===== config.mk =====
export PLATFORM = asap7
export DESIGN_NAME = mem_port_arbiter
export DESIGN_NICKNAME = d
export VERILOG_FILES = /design/src/rtl/mem_port_arbiter.sv
export SDC_FILE = /design/constraint.sdc
export NUM_CORES = 1
export LEC_CHECK = 0
export BUFFER_PORTS_ARGS = -buffer_cell BUFx2_ASAP7_75t_R
export CAP_MARGIN = 20
export CORE_MARGIN = 1
export CORE_UTILIZATION = 50
export CORNER = TC
export CTS_CLUSTER_SIZE = 28
export DETAILED_ROUTE_END_ITERATION = 7
export PLACE_DENSITY = 0.8
export SYNTH_ARGS = -nofsm -noshare
export SYNTH_HDL_FRONTEND = slang
export SYNTH_SLANG_ARGS = --single-unit

===== constraint.sdc =====
# times in ps, capacitances in fF
create_clock -name clk -period 315 [get_ports clk]
set_input_delay 63 -clock clk [delete_from_list [all_inputs] [get_ports clk]]
set_output_delay 63 -clock clk [all_outputs]
set_load 0.5 [all_outputs]

===== src/rtl/mem_port_arbiter.sv =====
// Arbiter sharing one single-port, variable-latency memory between instruction fetch and
// the MEM-stage data port. Data has priority; IF is forced through after a bounded DM streak.
module mem_port_arbiter #(
    parameter int MAX_DM_STREAK = 4,
    parameter int TIMEOUT       = 255
) (
    input  logic        clk,
    input  logic        rst_n,
    input  logic        if_req,
    input  logic [31:0] if_addr,
    output logic [31:0] if_rdata,
    output logic        if_done,
    input  logic        dm_read,
    input  logic        dm_write,
    input  logic [31:0] dm_addr,
    input  logic [31:0] dm_wdata,
    output logic [31:0] dm_rdata,
    output logic        dm_done,
    output logic        mem_req,
    output logic        mem_we,
    output logic [31:0] mem_addr,
    output logic [31:0] mem_wdata,
    input  logic [31:0] mem_rdata,
    input  logic        mem_ready,
    output logic        StallF,
    output logic        StallM,
    output logic        bus_err
);

    localparam int          STREAK_W = $clog2(MAX_DM_STREAK + 1);
    localparam int          TMO_W    = $clog2(TIMEOUT + 1);
    localparam logic [31:0] ERR_WORD = 32'hDEADBEEF;

    typedef enum logic [2:0] {
        IDLE,
        SERVE_DM,
        SERVE_IF,
        DONE_DM,
        DONE_IF
    } state_t;

    state_t              state_q, state_d;
    logic [STREAK_W-1:0] streak_q, streak_d;
    logic [TMO_W-1:0]    tmo_q, tmo_d;

    logic        mem_req_d, mem_we_d;
    logic [31:0] mem_addr_d, mem_wdata_d;
    logic        if_done_d, dm_done_d;
    logic [31:0] if_rdata_d, dm_rdata_d;
    logic        bus_err_d;

    logic dm_pend;
    logic if_forced;
    logic tmo_hit;

    assign dm_pend   = dm_read | dm_write;
    assign if_forced = if_req && (streak_q == STREAK_W'(MAX_DM_STREAK));
    assign tmo_hit   = (tmo_q == TMO_W'(TIMEOUT - 1));

    // Stalls must react in the same cycle the request appears, so they bypass the registers.
    assign StallM = dm_pend & (state_q != DONE_DM);
    assign StallF = StallM | (if_req & (state_q != DONE_IF));

    always_comb begin
        // NOTE: every signal gets a default before the case so no path leaves one unassigned,
        // which would otherwise infer a latch.
        state_d     = state_q;
        streak_d    = streak_q;
        tmo_d       = tmo_q;
        mem_req_d   = mem_req;
        mem_we_d    = mem_we;
        mem_addr_d  = mem_addr;
        mem_wdata_d = mem_wdata;
        if_done_d   = 1'b0;
        dm_done_d   = 1'b0;
        if_rdata_d  = if_rdata;
        dm_rdata_d  = dm_rdata;
        bus_err_d   = bus_err;

        unique case (state_q)
            IDLE: begin
                if (dm_pend && !if_forced) begin
                    state_d     = SERVE_DM;
                    mem_req_d   = 1'b1;
                    mem_we_d    = dm_write;
                    mem_addr_d  = dm_addr;
                    mem_wdata_d = dm_wdata;
                    tmo_d       = '0;
                    if (!if_req)
                        streak_d = '0;
                    else if (streak_q != STREAK_W'(MAX_DM_STREAK))
                        streak_d = streak_q + 1'b1;
                end else if (if_req) begin
                    state_d    = SERVE_IF;
                    mem_req_d  = 1'b1;
                    mem_we_d   = 1'b0;
                    mem_addr_d = if_addr;
                    tmo_d      = '0;
                    streak_d   = '0;
                end
            end

            SERVE_DM: begin
                if (mem_ready) begin
                    state_d   = DONE_DM;
                    mem_req_d = 1'b0;
                    dm_done_d = 1'b1;
                    if (!mem_we)
                        dm_rdata_d = mem_rdata;
                end else if (tmo_hit) begin
                    state_d    = DONE_DM;
                    mem_req_d  = 1'b0;
                    dm_done_d  = 1'b1;
                    dm_rdata_d = ERR_WORD;
                    bus_err_d  = 1'b1;
                end else begin
                    tmo_d = tmo_q + 1'b1;
                end
            end

            SERVE_IF: begin
                if (mem_ready) begin
                    state_d    = DONE_IF;
                    mem_req_d  = 1'b0;
                    if_done_d  = 1'b1;
                    if_rdata_d = mem_rdata;
                end else if (tmo_hit) begin
                    state_d    = DONE_IF;
                    mem_req_d  = 1'b0;
                    if_done_d  = 1'b1;
                    if_rdata_d = ERR_WORD;
                    bus_err_d  = 1'b1;
                end else begin
                    tmo_d = tmo_q + 1'b1;
                end
            end

            // The pipeline advances at the end of DONE, so no grant is made here.
            DONE_DM, DONE_IF: state_d = IDLE;

            default: state_d = IDLE;
        endcase
    end

    always_ff @(posedge clk) begin
        if (!rst_n) begin
            state_q   <= IDLE;
            streak_q  <= '0;
            tmo_q     <= '0;
            mem_req   <= 1'b0;
            mem_we    <= 1'b0;
            mem_addr  <= '0;
            mem_wdata <= '0;
            if_done   <= 1'b0;
            dm_done   <= 1'b0;
            if_rdata  <= '0;
            dm_rdata  <= '0;
            bus_err   <= 1'b0;
        end else begin
            // NOTE: non-blocking assignments so every register samples pre-edge values.
            state_q   <= state_d;
            streak_q  <= streak_d;
            tmo_q     <= tmo_d;
            mem_req   <= mem_req_d;
            mem_we    <= mem_we_d;
            mem_addr  <= mem_addr_d;
            mem_wdata <= mem_wdata_d;
            if_done   <= if_done_d;
            dm_done   <= dm_done_d;
            if_rdata  <= if_rdata_d;
            dm_rdata  <= dm_rdata_d;
            bus_err   <= bus_err_d;
        end
    end

endmodule


===== asap7_excerpts/config.mk =====
# From asap7/config.mk (excerpt)
# A value set with ?= is a default, which the design's own settings replace.
export DONT_USE_CELLS          = *x1p*_ASAP7* *xp*_ASAP7*
export DONT_USE_CELLS          += SDF* ICG*
export PLACE_DENSITY ?= 0.60
export MIN_ROUTING_LAYER       ?= M2
export MIN_CLK_ROUTING_LAYER   ?= M4
export MAX_ROUTING_LAYER       ?= M7

===== asap7_excerpts/tech.lef =====
# From asap7/lef/asap7_tech_1x_201209.lef (excerpt)
LAYER M1
  TYPE ROUTING ;
  DIRECTION VERTICAL ;
  PITCH 0.036 ;
  WIDTH 0.018 ;
END M1
LAYER M2
  TYPE ROUTING ;
  DIRECTION HORIZONTAL ;
  WIDTH 0.018 ;
  PITCH 0.045 0.036 ;
END M2
LAYER M3
  TYPE ROUTING ;
  DIRECTION VERTICAL ;
  PITCH 0.036 ;
  WIDTH 0.018 ;
END M3
LAYER M4
  TYPE ROUTING ;
  DIRECTION HORIZONTAL ;
  PITCH 0.048 ;
  WIDTH 0.024 ;
END M4
LAYER M5
  TYPE ROUTING ;
  DIRECTION VERTICAL ;
  PITCH 0.048 ;
  WIDTH 0.024 ;
END M5
LAYER M6
  TYPE ROUTING ;
  DIRECTION HORIZONTAL ;
  PITCH 0.064 ;
  WIDTH 0.032 ;
END M6
LAYER M7
  TYPE ROUTING ;
  DIRECTION VERTICAL ;
  PITCH 0.064 ;
  WIDTH 0.032 ;
  TYPE ROUTING ;
  DIRECTION VERTICAL ;
END M7
# From asap7/lef/asap7sc7p5t_28_R_1x_220121a.lef (excerpt)
SITE asap7sc7p5t
  CLASS CORE ;
  SIZE 0.054 BY 0.270 ;
END asap7sc7p5t

===== asap7_excerpts/setRC.tcl =====
# From asap7/setRC.tcl (excerpt)
# kohm/um and fF/um, for estimates until the routed wires are extracted.
set_layer_rc -layer M2 -resistance 4.62311E-02 -capacitance 1.84542E-01
set_layer_rc -layer M3 -resistance 3.63251E-02 -capacitance 1.53955E-01
set_layer_rc -layer M4 -resistance 2.03083E-02 -capacitance 1.89434E-01
set_layer_rc -layer M5 -resistance 1.93005E-02 -capacitance 1.71593E-01
set_layer_rc -layer M6 -resistance 1.18619E-02 -capacitance 1.76146E-01
set_layer_rc -layer M7 -resistance 1.25311E-02 -capacitance 1.47030E-01
set_wire_rc -signal -resistance 3.23151E-02 -capacitance 1.73323E-01
set_wire_rc -clock -resistance 5.13971E-02 -capacitance 1.44549E-01

===== asap7_excerpts/cells.lib =====
/* Parts of the Liberty data used for synthesis and timing (excerpt, values as in the source). It
   holds, for a selection of cell families, the type with the most instances after synthesis. It
   also covers part of the worst setup path after layout. Delay tables are given for some arcs of
   that path, cut to the rows and columns near its slews and loads. Of an arc's conditions, only
   those that set its delay on the path are kept. Further tables are examples, with their first few
   index points only. Units and nominal conditions, the same in each file, are given once.
   Everything else is left out. */
/* asap7/lib/NLDM/asap7sc7p5t_AO_RVT_TT_nldm_211120.lib.gz */
library (asap7sc7p5t_AO_RVT_TT_nldm_211120) {
  delay_model : table_lookup;
  capacitive_load_unit (1,ff);
  leakage_power_unit : "1pW";
  time_unit : "1ps";
  voltage_unit : "1V";
  input_threshold_pct_fall : 50;
  input_threshold_pct_rise : 50;
  nom_temperature : 25;
  nom_voltage : 0.7;
  output_threshold_pct_fall : 50;
  output_threshold_pct_rise : 50;
  slew_lower_threshold_pct_fall : 10;
  slew_lower_threshold_pct_rise : 10;
  slew_upper_threshold_pct_fall : 90;
  slew_upper_threshold_pct_rise : 90;
  operating_conditions (PVT_0P7V_25C) {
    process : 1;
    temperature : 25;
    voltage : 0.7;
  }
  lu_table_template (delay_template_7x7_x1) {
    variable_1 : input_net_transition;
    variable_2 : total_output_net_capacitance;
  }
  cell (AO21x1_ASAP7_75t_R) {
    area : 0.08748;
    leakage_power () {
      value : 121.333;
    }
    pin (Y) {
      direction : output;
      function : "(A1 * A2) + (B)";
      max_capacitance : 46.08;
      timing () {
        related_pin : "B";
        timing_sense : positive_unate;
        timing_type : combinational;
        when : "(!A1 * A2)";
        cell_fall (delay_template_7x7_x1) {
          index_1 ("5, 10");
          index_2 ("0.72, 1.44");
          values ( \
            "20.81, 23.8612", \
            "22.0584, 25.1099" \
          );
        }
      }
    }
    pin (A1) {
      direction : input;
      capacitance : 0.556025;
      rise_capacitance : 0.556025;
      fall_capacitance : 0.547479;
    }
    pin (A2) {
      direction : input;
      capacitance : 0.57002;
      rise_capacitance : 0.57002;
      fall_capacitance : 0.56961;
    }
    pin (B) {
      direction : input;
      capacitance : 0.570737;
      rise_capacitance : 0.56451;
      fall_capacitance : 0.570737;
    }
  }
}
/* asap7/lib/NLDM/asap7sc7p5t_INVBUF_RVT_TT_nldm_220122.lib.gz */
library (asap7sc7p5t_INVBUF_RVT_TT_nldm_211120) {
  lu_table_template (delay_template_7x7_x1) {
    variable_1 : input_net_transition;
    variable_2 : total_output_net_capacitance;
  }
  cell (BUFx3_ASAP7_75t_R) {
    area : 0.08748;
    pin (Y) {
      direction : output;
      function : "A";
      max_capacitance : 92.16;
      timing () {
        related_pin : "A";
        timing_sense : positive_unate;
        timing_type : combinational;
        cell_fall (delay_template_7x7_x1) {
          index_1 ("10, 20");
          index_2 ("1.44, 2.88");
          values ( \
            "18.3329, 20.5664", \
            "22.0225, 24.2364" \
          );
        }
      }
    }
    pin (A) {
      direction : input;
      capacitance : 0.62959;
      rise_capacitance : 0.62959;
      fall_capacitance : 0.629566;
    }
  }
  cell (INVx1_ASAP7_75t_R) {
    area : 0.04374;
    leakage_power () {
      value : 51.1588;
    }
    pin (Y) {
      direction : output;
      function : "!A";
      max_capacitance : 46.08;
    }
    pin (A) {
      direction : input;
      capacitance : 0.619928;
      rise_capacitance : 0.619928;
      fall_capacitance : 0.619647;
    }
  }
}
/* asap7/lib/NLDM/asap7sc7p5t_OA_RVT_TT_nldm_211120.lib.gz */
library (asap7sc7p5t_OA_RVT_TT_nldm_211120) {
  cell (OA211x2_ASAP7_75t_R) {
    area : 0.11664;
    leakage_power () {
      value : 158.446;
    }
    pin (Y) {
      direction : output;
      function : "(A1 * B * C) + (A2 * B * C)";
      max_capacitance : 92.16;
    }
    pin (A1) {
      direction : input;
      capacitance : 0.488092;
      rise_capacitance : 0.483123;
      fall_capacitance : 0.488092;
    }
    pin (A2) {
      direction : input;
      capacitance : 0.516908;
      rise_capacitance : 0.516651;
      fall_capacitance : 0.516908;
    }
    pin (B) {
      direction : input;
      capacitance : 0.393812;
      rise_capacitance : 0.393812;
      fall_capacitance : 0.387549;
    }
    pin (C) {
      direction : input;
      capacitance : 0.404454;
      rise_capacitance : 0.404454;
      fall_capacitance : 0.395856;
    }
  }
}
/* asap7/lib/NLDM/asap7sc7p5t_SEQ_RVT_TT_nldm_220123.lib */
library (asap7sc7p5t_SEQ_RVT_TT_nldm_220123) {
  lu_table_template (delay_template_7x7) {
    variable_1 : input_net_transition;
    variable_2 : total_output_net_capacitance;
  }
  power_lut_template (passive_power_template_7x1) {
    variable_1 : input_transition_time;
  }
  cell (DFFHQNx1_ASAP7_75t_R) {
    area : 0.2916;
    leakage_power () {
      value : 229.737;
    }
    pin (QN) {
      direction : output;
      function : "IQN";
      max_capacitance : 46.08;
    }
    pin (CLK) {
      direction : input;
      capacitance : 0.474736;
      rise_capacitance : 0.474467;
      fall_capacitance : 0.474736;
      internal_power () {
        when : "(!D * !QN)";
        fall_power (passive_power_template_7x1) {
          index_1 ("5, 10");
          values ( \
            "0.573837, 0.570405" \
          );
        }
      }
    }
    pin (D) {
      direction : input;
      capacitance : 0.558822;
      rise_capacitance : 0.558822;
      fall_capacitance : 0.555706;
    }
    ff (IQN,IQNN) {
      clocked_on : "CLK";
      next_state : "!D";
    }
  }
  cell (DFFHQNx2_ASAP7_75t_R) {
    area : 0.30618;
    pin (QN) {
      direction : output;
      function : "IQN";
      max_capacitance : 92.16;
      timing () {
        related_pin : "CLK";
        timing_sense : non_unate;
        timing_type : rising_edge;
        cell_fall (delay_template_7x7) {
          index_1 ("10, 20");
          index_2 ("2.88, 5.76");
          values ( \
            "64.7409, 74.138", \
            "68.0518, 77.445" \
          );
        }
      }
    }
    pin (CLK) {
      direction : input;
      capacitance : 0.474859;
      rise_capacitance : 0.474859;
      fall_capacitance : 0.474516;
    }
    pin (D) {
      direction : input;
      capacitance : 0.559029;
      rise_capacitance : 0.559029;
      fall_capacitance : 0.555874;
    }
    ff (IQN,IQNN) {
      clocked_on : "CLK";
      next_state : "!D";
    }
  }
}
/* asap7/lib/NLDM/asap7sc7p5t_SIMPLE_RVT_TT_nldm_211120.lib.gz */
library (asap7sc7p5t_SIMPLE_RVT_TT_nldm_211120) {
  lu_table_template (delay_template_7x7_x1) {
    variable_1 : input_net_transition;
    variable_2 : total_output_net_capacitance;
  }
  cell (AND2x2_ASAP7_75t_R) {
    area : 0.08748;
    pin (Y) {
      direction : output;
      function : "(A * B)";
      max_capacitance : 92.16;
      timing () {
        related_pin : "B";
        timing_sense : positive_unate;
        timing_type : combinational;
        cell_fall (delay_template_7x7_x1) {
          index_1 ("10, 20, 40");
          index_2 ("1.44, 2.88");
          values ( \
            "20.6979, 23.8095", \
            "24.3725, 27.4639", \
            "30.8326, 34.0313" \
          );
        }
      }
    }
    pin (A) {
      direction : input;
      capacitance : 0.483326;
      rise_capacitance : 0.483326;
      fall_capacitance : 0.470103;
    }
    pin (B) {
      direction : input;
      capacitance : 0.526322;
      rise_capacitance : 0.526025;
      fall_capacitance : 0.526322;
    }
  }
  cell (NAND2x1_ASAP7_75t_R) {
    area : 0.08748;
    leakage_power () {
      value : 91.2355;
    }
    pin (Y) {
      direction : output;
      function : "(!A) + (!B)";
      max_capacitance : 46.08;
    }
    pin (A) {
      direction : input;
      capacitance : 0.990183;
      rise_capacitance : 0.990183;
      fall_capacitance : 0.953971;
    }
    pin (B) {
      direction : input;
      capacitance : 0.990331;
      rise_capacitance : 0.988843;
      fall_capacitance : 0.990331;
    }
  }
  cell (OR3x1_ASAP7_75t_R) {
    area : 0.08748;
    pin (Y) {
      direction : output;
      function : "(A) + (B) + (C)";
      max_capacitance : 46.08;
      timing () {
        related_pin : "C";
        timing_sense : positive_unate;
        timing_type : combinational;
        cell_fall (delay_template_7x7_x1) {
          index_1 ("10, 20, 40");
          index_2 ("0.72, 1.44");
          values ( \
            "29.074, 32.6708", \
            "31.1625, 34.7543", \
            "34.8504, 38.4776" \
          );
        }
      }
    }
    pin (A) {
      direction : input;
      capacitance : 0.591509;
      rise_capacitance : 0.591509;
      fall_capacitance : 0.589412;
    }
    pin (B) {
      direction : input;
      capacitance : 0.553062;
      rise_capacitance : 0.541743;
      fall_capacitance : 0.553062;
    }
    pin (C) {
      direction : input;
      capacitance : 0.553348;
      rise_capacitance : 0.540973;
      fall_capacitance : 0.553348;
    }
  }
}

Word-level counts from Yosys, hierarchy flattened --
Index checks and enable logic that the tools add are counted.
Storage, ports and cells: bits in registers 147, input port bits 134, output and inout bits 135
Operators by class: $add $sub $neg 2, eq/ne operators 15, mux-type cells 31, bitwise gates (word level) 5, reduce and logical (&&, ||, !) cells 19
Operator list (number):
- 2-to-1 mux 32 bit | 6
- 2-to-1 mux 8 bit | 4
- 2-to-1 mux 3 bit | 10
- one-hot mux 8 bit (2 select lines) | 1
- != test 3 bit (second input constant) | 5
- AND reduction 3 bit | 5
- AND reduction 2 bit | 5
- one-hot mux 3 bit (3 select lines) | 1
- adder 8 x 1 -> 8 bit (second input constant) | 1
- == test 8 bit (second input constant) | 1
- 2-to-1 mux 1 bit | 8
- != test 2 bit (second input constant) | 3
- != test 3 x 2 -> 1 bit (second input constant) | 2
- nonzero test 2 bit | 3
- AND reduction 4 bit | 1
- adder 3 x 1 -> 3 bit (second input constant) | 1
- == test 3 x 1 -> 1 bit (second input constant) | 1
- == test 3 x 2 -> 1 bit (second input constant) | 1
- == test 3 bit (second input constant) | 1
- logical NOT 3 bit | 1
- != test 3 x 1 -> 1 bit (second input constant) | 1
- bitwise AND 1 bit | 2
- logical AND 1 bit | 2
- OR 1 bit | 2
- other kinds (4) | 4

Longest topological paths before layout --
depth in word-level cells 6, mapped depth 8, gate-level depth less buffers 5

Least setup slack after synthesis --
Ideal clock, no wire load.
kind register -> register, start register tmo_q[1], end register if_rdata[0], setup time 20.1 ps, data arrival time 267.3 ps, required time 294.9 ps, path slack 27.6 ps, cell stages (with the launch flop) 8, path buffers 2, period minus slack after synthesis 287.4 ps, cells stage by stage DFFHQNx1 > OR3x1 > OR4x2 > AO21x1 > BUFx6f > BUFx12f > NAND2x1 > OA211x2
Between the ends: cells in the longest elaborated chain, start to end 3
Ends and longest elaborated chain:
- start: declaration | line 44 | logic [TMO_W-1:0] tmo_q, tmo_d;
- start signal: assignment | line 163 | tmo_q <= tmo_d;
- == test 8 bit | line 58 | assign tmo_hit = (tmo_q == TMO_W'(TIMEOUT - 1));
- nonzero test 2 bit (no source line)
- AND reduction 2 bit (no source line)
- end signal: assignment | line 170 | if_rdata <= if_rdata_d;
- end: declaration | line 11 | output logic [31:0] if_rdata,
Every way passes these cells. A chain may end at the register's enable or synchronous reset.

Worst setup path after layout --
start register state_q[1], end output port StallF
Between the ends: cells in the longest elaborated chain, start to end 3, elaborated cells on any way between the ends 5, classes of those cells eq/ne: 2; bitwise: 3
Ends and longest elaborated chain:
- start: declaration | line 42 | state_t state_q, state_d;
- start signal: assignment | line 161 | state_q <= state_d;
- != test 3 x 2 -> 1 bit / != test 3 bit (equally long branches) | line 61, 62
- bitwise AND 1 bit, on equally long branches | line 61, 62
- OR 1 bit (*) | line 62 | assign StallF = StallM | (if_req & (state_q != DONE_IF));
- end: declaration | line 25 | output logic StallF,
Every way passes the cells marked *; elsewhere a longest branch is shown, timed or not.

Use of the excerpt's cells after synthesis --
Instances and area:
- INVx1 | number 148, area 6.474 µm²
- DFFHQNx1 | number 147, area 42.865 µm²
- OA211x2 | number 85, area 9.914 µm²
- AO21x1 | number 72, area 6.299 µm²
- NAND2x1 | number 57, area 4.986 µm²
- AND2x2 | number 50, area 4.374 µm²
- OR3x1 | number 10, area 0.875 µm²
- other types (18) | number 196, area 19.362 µm²
- all cells | number 765, area 95.149 µm²

Cell delays on the worst setup path of the routed design --
With extracted wires. A load is pins plus wire; the timer also models wire resistance, so a delay can differ from the table's value at that load.
Launch: kind register -> output, launch clock arrival 82.7 ps
Arc by arc:
- DFFHQNx2 | pins CLK -> QN, edge in and out rise -> fall, wire delay to the input 0.0 ps, slew at the input 16.8 ps, fanout 5, output load 3.78 fF, arc delay 69.7 ps, output arrival 152.4 ps
- OR3x1 | pins C -> Y, edge in and out fall -> fall, wire delay to the input 0.4 ps, slew at the input 34.4 ps, fanout 1, output load 0.70 fF, arc delay 33.7 ps, output arrival 186.5 ps
- AND2x2 | pins B -> Y, edge in and out fall -> fall, wire delay to the input 0.1 ps, slew at the input 11.9 ps, fanout 2, output load 1.43 fF, arc delay 21.3 ps, output arrival 207.9 ps
- AO21x1 | pins B -> Y, edge in and out fall -> fall, wire delay to the input 0.1 ps, slew at the input 10.0 ps, fanout 1, output load 0.93 fF, arc delay 22.9 ps, output arrival 231.0 ps
- BUFx3 | pins A -> Y, edge in and out fall -> fall, wire delay to the input 0.1 ps, slew at the input 11.3 ps, fanout 1, output load 0.77 fF, arc delay 17.7 ps, output arrival 248.8 ps
At the end point: data arrival time 248.9 ps, required time 252.0 ps, path slack 3.1 ps

==> flow_summary.yaml <==
timing:
  totalNegativeSetupSlack_ps: 0
  finalMaxSlewViolations: 0
  finClkSkew_ps: 5.406
  maxSlewHeadroom_pct: 67.15
  rsz0062_at_grt: "yes"
  worst_pin_slew_ps: 105.1
  fin_crit_sh_pct: 99.00
  setup_viol: 0
  hold_violations: 0
  max_clock_freq_ghz: 3.207
  fin_crit_ps: 311.9
synth:
  synth-seq-cells: 147
  ys_seq_area_share_pct: 45.05
  yosys.area.top_type: "DFFHQNx1"
  synth_top_area_share_pct: 45.05
  synth_area_um2: 95.15
  yosysWarnings: 1
  syn_inst: 765
  synthDistinctLibCells: 25
  synth-async-reset-ratio_pct: 0
  synthesis.nets: 899
  syn_avg_cell_area_um2: 0.1244
  yosys-top-cells-area: "DFFHQNx1, OA211x2, OA21x2"
  yosys_most_used_dff: "DFFHQNx1"
setup_path:
  crit_type: "reg2out"
  crit_required_ps: 252
  worst_setup_path_end_kind: "output pin"
  cp-start-kind: "flop"
  arrival_ps: 249
  crit_slowest_cell: "DFFHQNx2"
  worst_path_largest_cell_delay_ps: 70
  worstPathMaxFanout: 5
  cp_cell_sequence: "OR3x1, AND2x2, AO21x1, BUFx3"
cts:
  clock_latency_ps: 83
  clkTransAtPathRegs_ps: 17
  cts_root_buf: "BUFx4"
  htree_levels: 4
  clock_path_buffers: 2
  holdBufCountCts: 0
  clock_sinks: 147
  cts_tree: "done"
  numCtsBuffers: 17
route:
  dr.max_layer_used: "M5"
  vias_per_cell: 6.641
  wl_m4_um: 241
  antenna_left: 0
  drt_wl_total_um: 2197
  drt_iter0_drc: 165
  drt_pre_antenna_iters: 4
  wl_per_cell_um: 1.937
  route.m3.wl_um: 971
  drc: 0
  vias: 7531
  wl_m2_um: 792
placement:
  hpwlAfterDp_um: 1621
  io_buffers: 268
  placed_cell_area_um2: 115.1
  gp_congestion: 0.5527
pwr:
  peakVddDrop_uv: 5876
  p_per_area_nw_per_um2: 14650
  power_leakage_uw: 0.1143
cells_and_area:
  area_growth_pct: 28.15
  diodes: 0
  final_cell_area_um2: 121.9
  drive_gt1_share_pct: 52.90
  fin_nets: 1155
floorplanning:
  start_util_pct: 51.39
  fp-row-count: 50
  io_pins: 269
  die_h_um: 15.79
  coreArea_um2: 185.2
  die_w_um: 15.79
  dieArea_um2: 249.5
global_route:
  grt_max_degree: 42
  grt_pass1_wl_um: 3422
  grtUsageTotal_pct: 10.59
  grt_overflow_total: 0
  grt_pass1_vias: 7140
hold_path:
  hold_path_class: "in2reg"
outcome:
  status: "finished clean"
job:
  cap_violations: 0
[critical path: cells and delay by family, from the launching register on]
family	cells	cell delay, ps
simple gates	2	55
flops	1	70
buf+inv	1	18
compound gates	1	23
[synth_stat cells (3+ instances only)]
master,count
BUFx6f,4
BUFx2,49
OA211x2,85
AND4x1,3
AO32x1,16
OAI21x1,3
AO21x1,72
OR2x2,3
AOI21x1,3
DFFHQNx1,147
NAND2x1,57
NOR2x1,8
INVx1,148
AND2x2,50
OA21x2,73
AND3x1,22
OR3x1,10
[logic make-up after synthesis]
| kind of cell | share of synthesized area, % |
|---|---|
| XOR/XNOR | 0.6742 |
| AO/OA/AOI/OAI | 27.80 |
| AND/OR/NAND/NOR | 14.51 |
| buffers and inverters | 11.97 |
| flip-flops | 45.05 |
[state kept, by name, summed over array words and instances (netlist names)]
signal / count
dm_rdata: 32
dm_done: 1
mem_addr: 32
mem_req: 1
streak_q: 3
if_done: 1
state_q: 3
if_rdata: 32
bus_err: 1
tmo_q: 8
mem_wdata: 32
mem_we: 1
[worst paths after layout]
check / slack, ps / end / depth (start not counted) / startpoint
max: 3 / StallF / 4 / state_q[1]
min: 11 / mem_wdata[28] / 2 / dm_wdata[28]
max reg2reg: 8 / tmo_q[4] / 7 / state_q[1]
min reg2reg: 65 / dm_rdata[30] / 2 / dm_rdata[30]
[layer usage]
metal  vias up  GRT usage [%]
M1        3027              -
M2        3793          23.31
M3         533          19.75
M4         178          3.896
M5           0          5.337
M6           0              0
M7           -              0
[cell type report]
cell class              count  area (um2)
fillers                  1004       63.23
flip-flops and latches    147       42.91
multi-input cells         413       40.90
repair buffers            294       22.48
inverters                 148       6.488
clock buffers              22       4.826
well taps                 100       2.916
clock inverters            10       1.414
[repair_timing]
item / in CTS / in global routing
resized for setup: 4 / 3
pin swaps: 1 / 1
endpoints found under the setup margin: 2 / 1
setup buffers: 3 / 2
[layout by cell type (no fill, tap or decap), types with 2 or more instances in the layout]
cell      Yosys  final
AND3x1       22     22
OAI21x1       3      3
BUFx3         0     17
INVx6         0      3
NOR2x1        8      8
AO32x1       16     16
BUFx24        0      3
AO21x1       72     72
OA211x2      85     85
DFFHQNx2      0      3
OR3x1        10     10
XOR2x2        2      2
XNOR2x2       2      2
BUFx2        49    268
OA21x2       73     73
OR2x2         3      3
NAND2x1      57     57
INVx3         0      4
AND4x1        3      3
AOI21x1       3      3
DFFHQNx1    147    144
BUFx6f        4     11
INVx1       148    147
AND2x2       50     50
BUFx10        0     16
[per-stage QoR]
stage                     instances  setup WS, ps  hold WS [ps]  total power, uW  util, %
after global placement         1097         24.97         65.52             1217    62.17
after CTS                      1132       -0.4448         9.119             1792    65.72
after global routing           1134        -6.625         4.938             1838    65.85
after floorplan                 765         27.55         63.46             1080        -
final                          1134         3.142         11.43             1786    65.85
after detailed placement       1097         22.61         65.28             1221    62.17
[power by group]
part	switching (uW)	total [uW]	internal [uW]
Sequential	31.8	715	683
Combinational	221	492	271
Clock	238	579	341
Note: power is estimated with default switching activity, not from simulation.
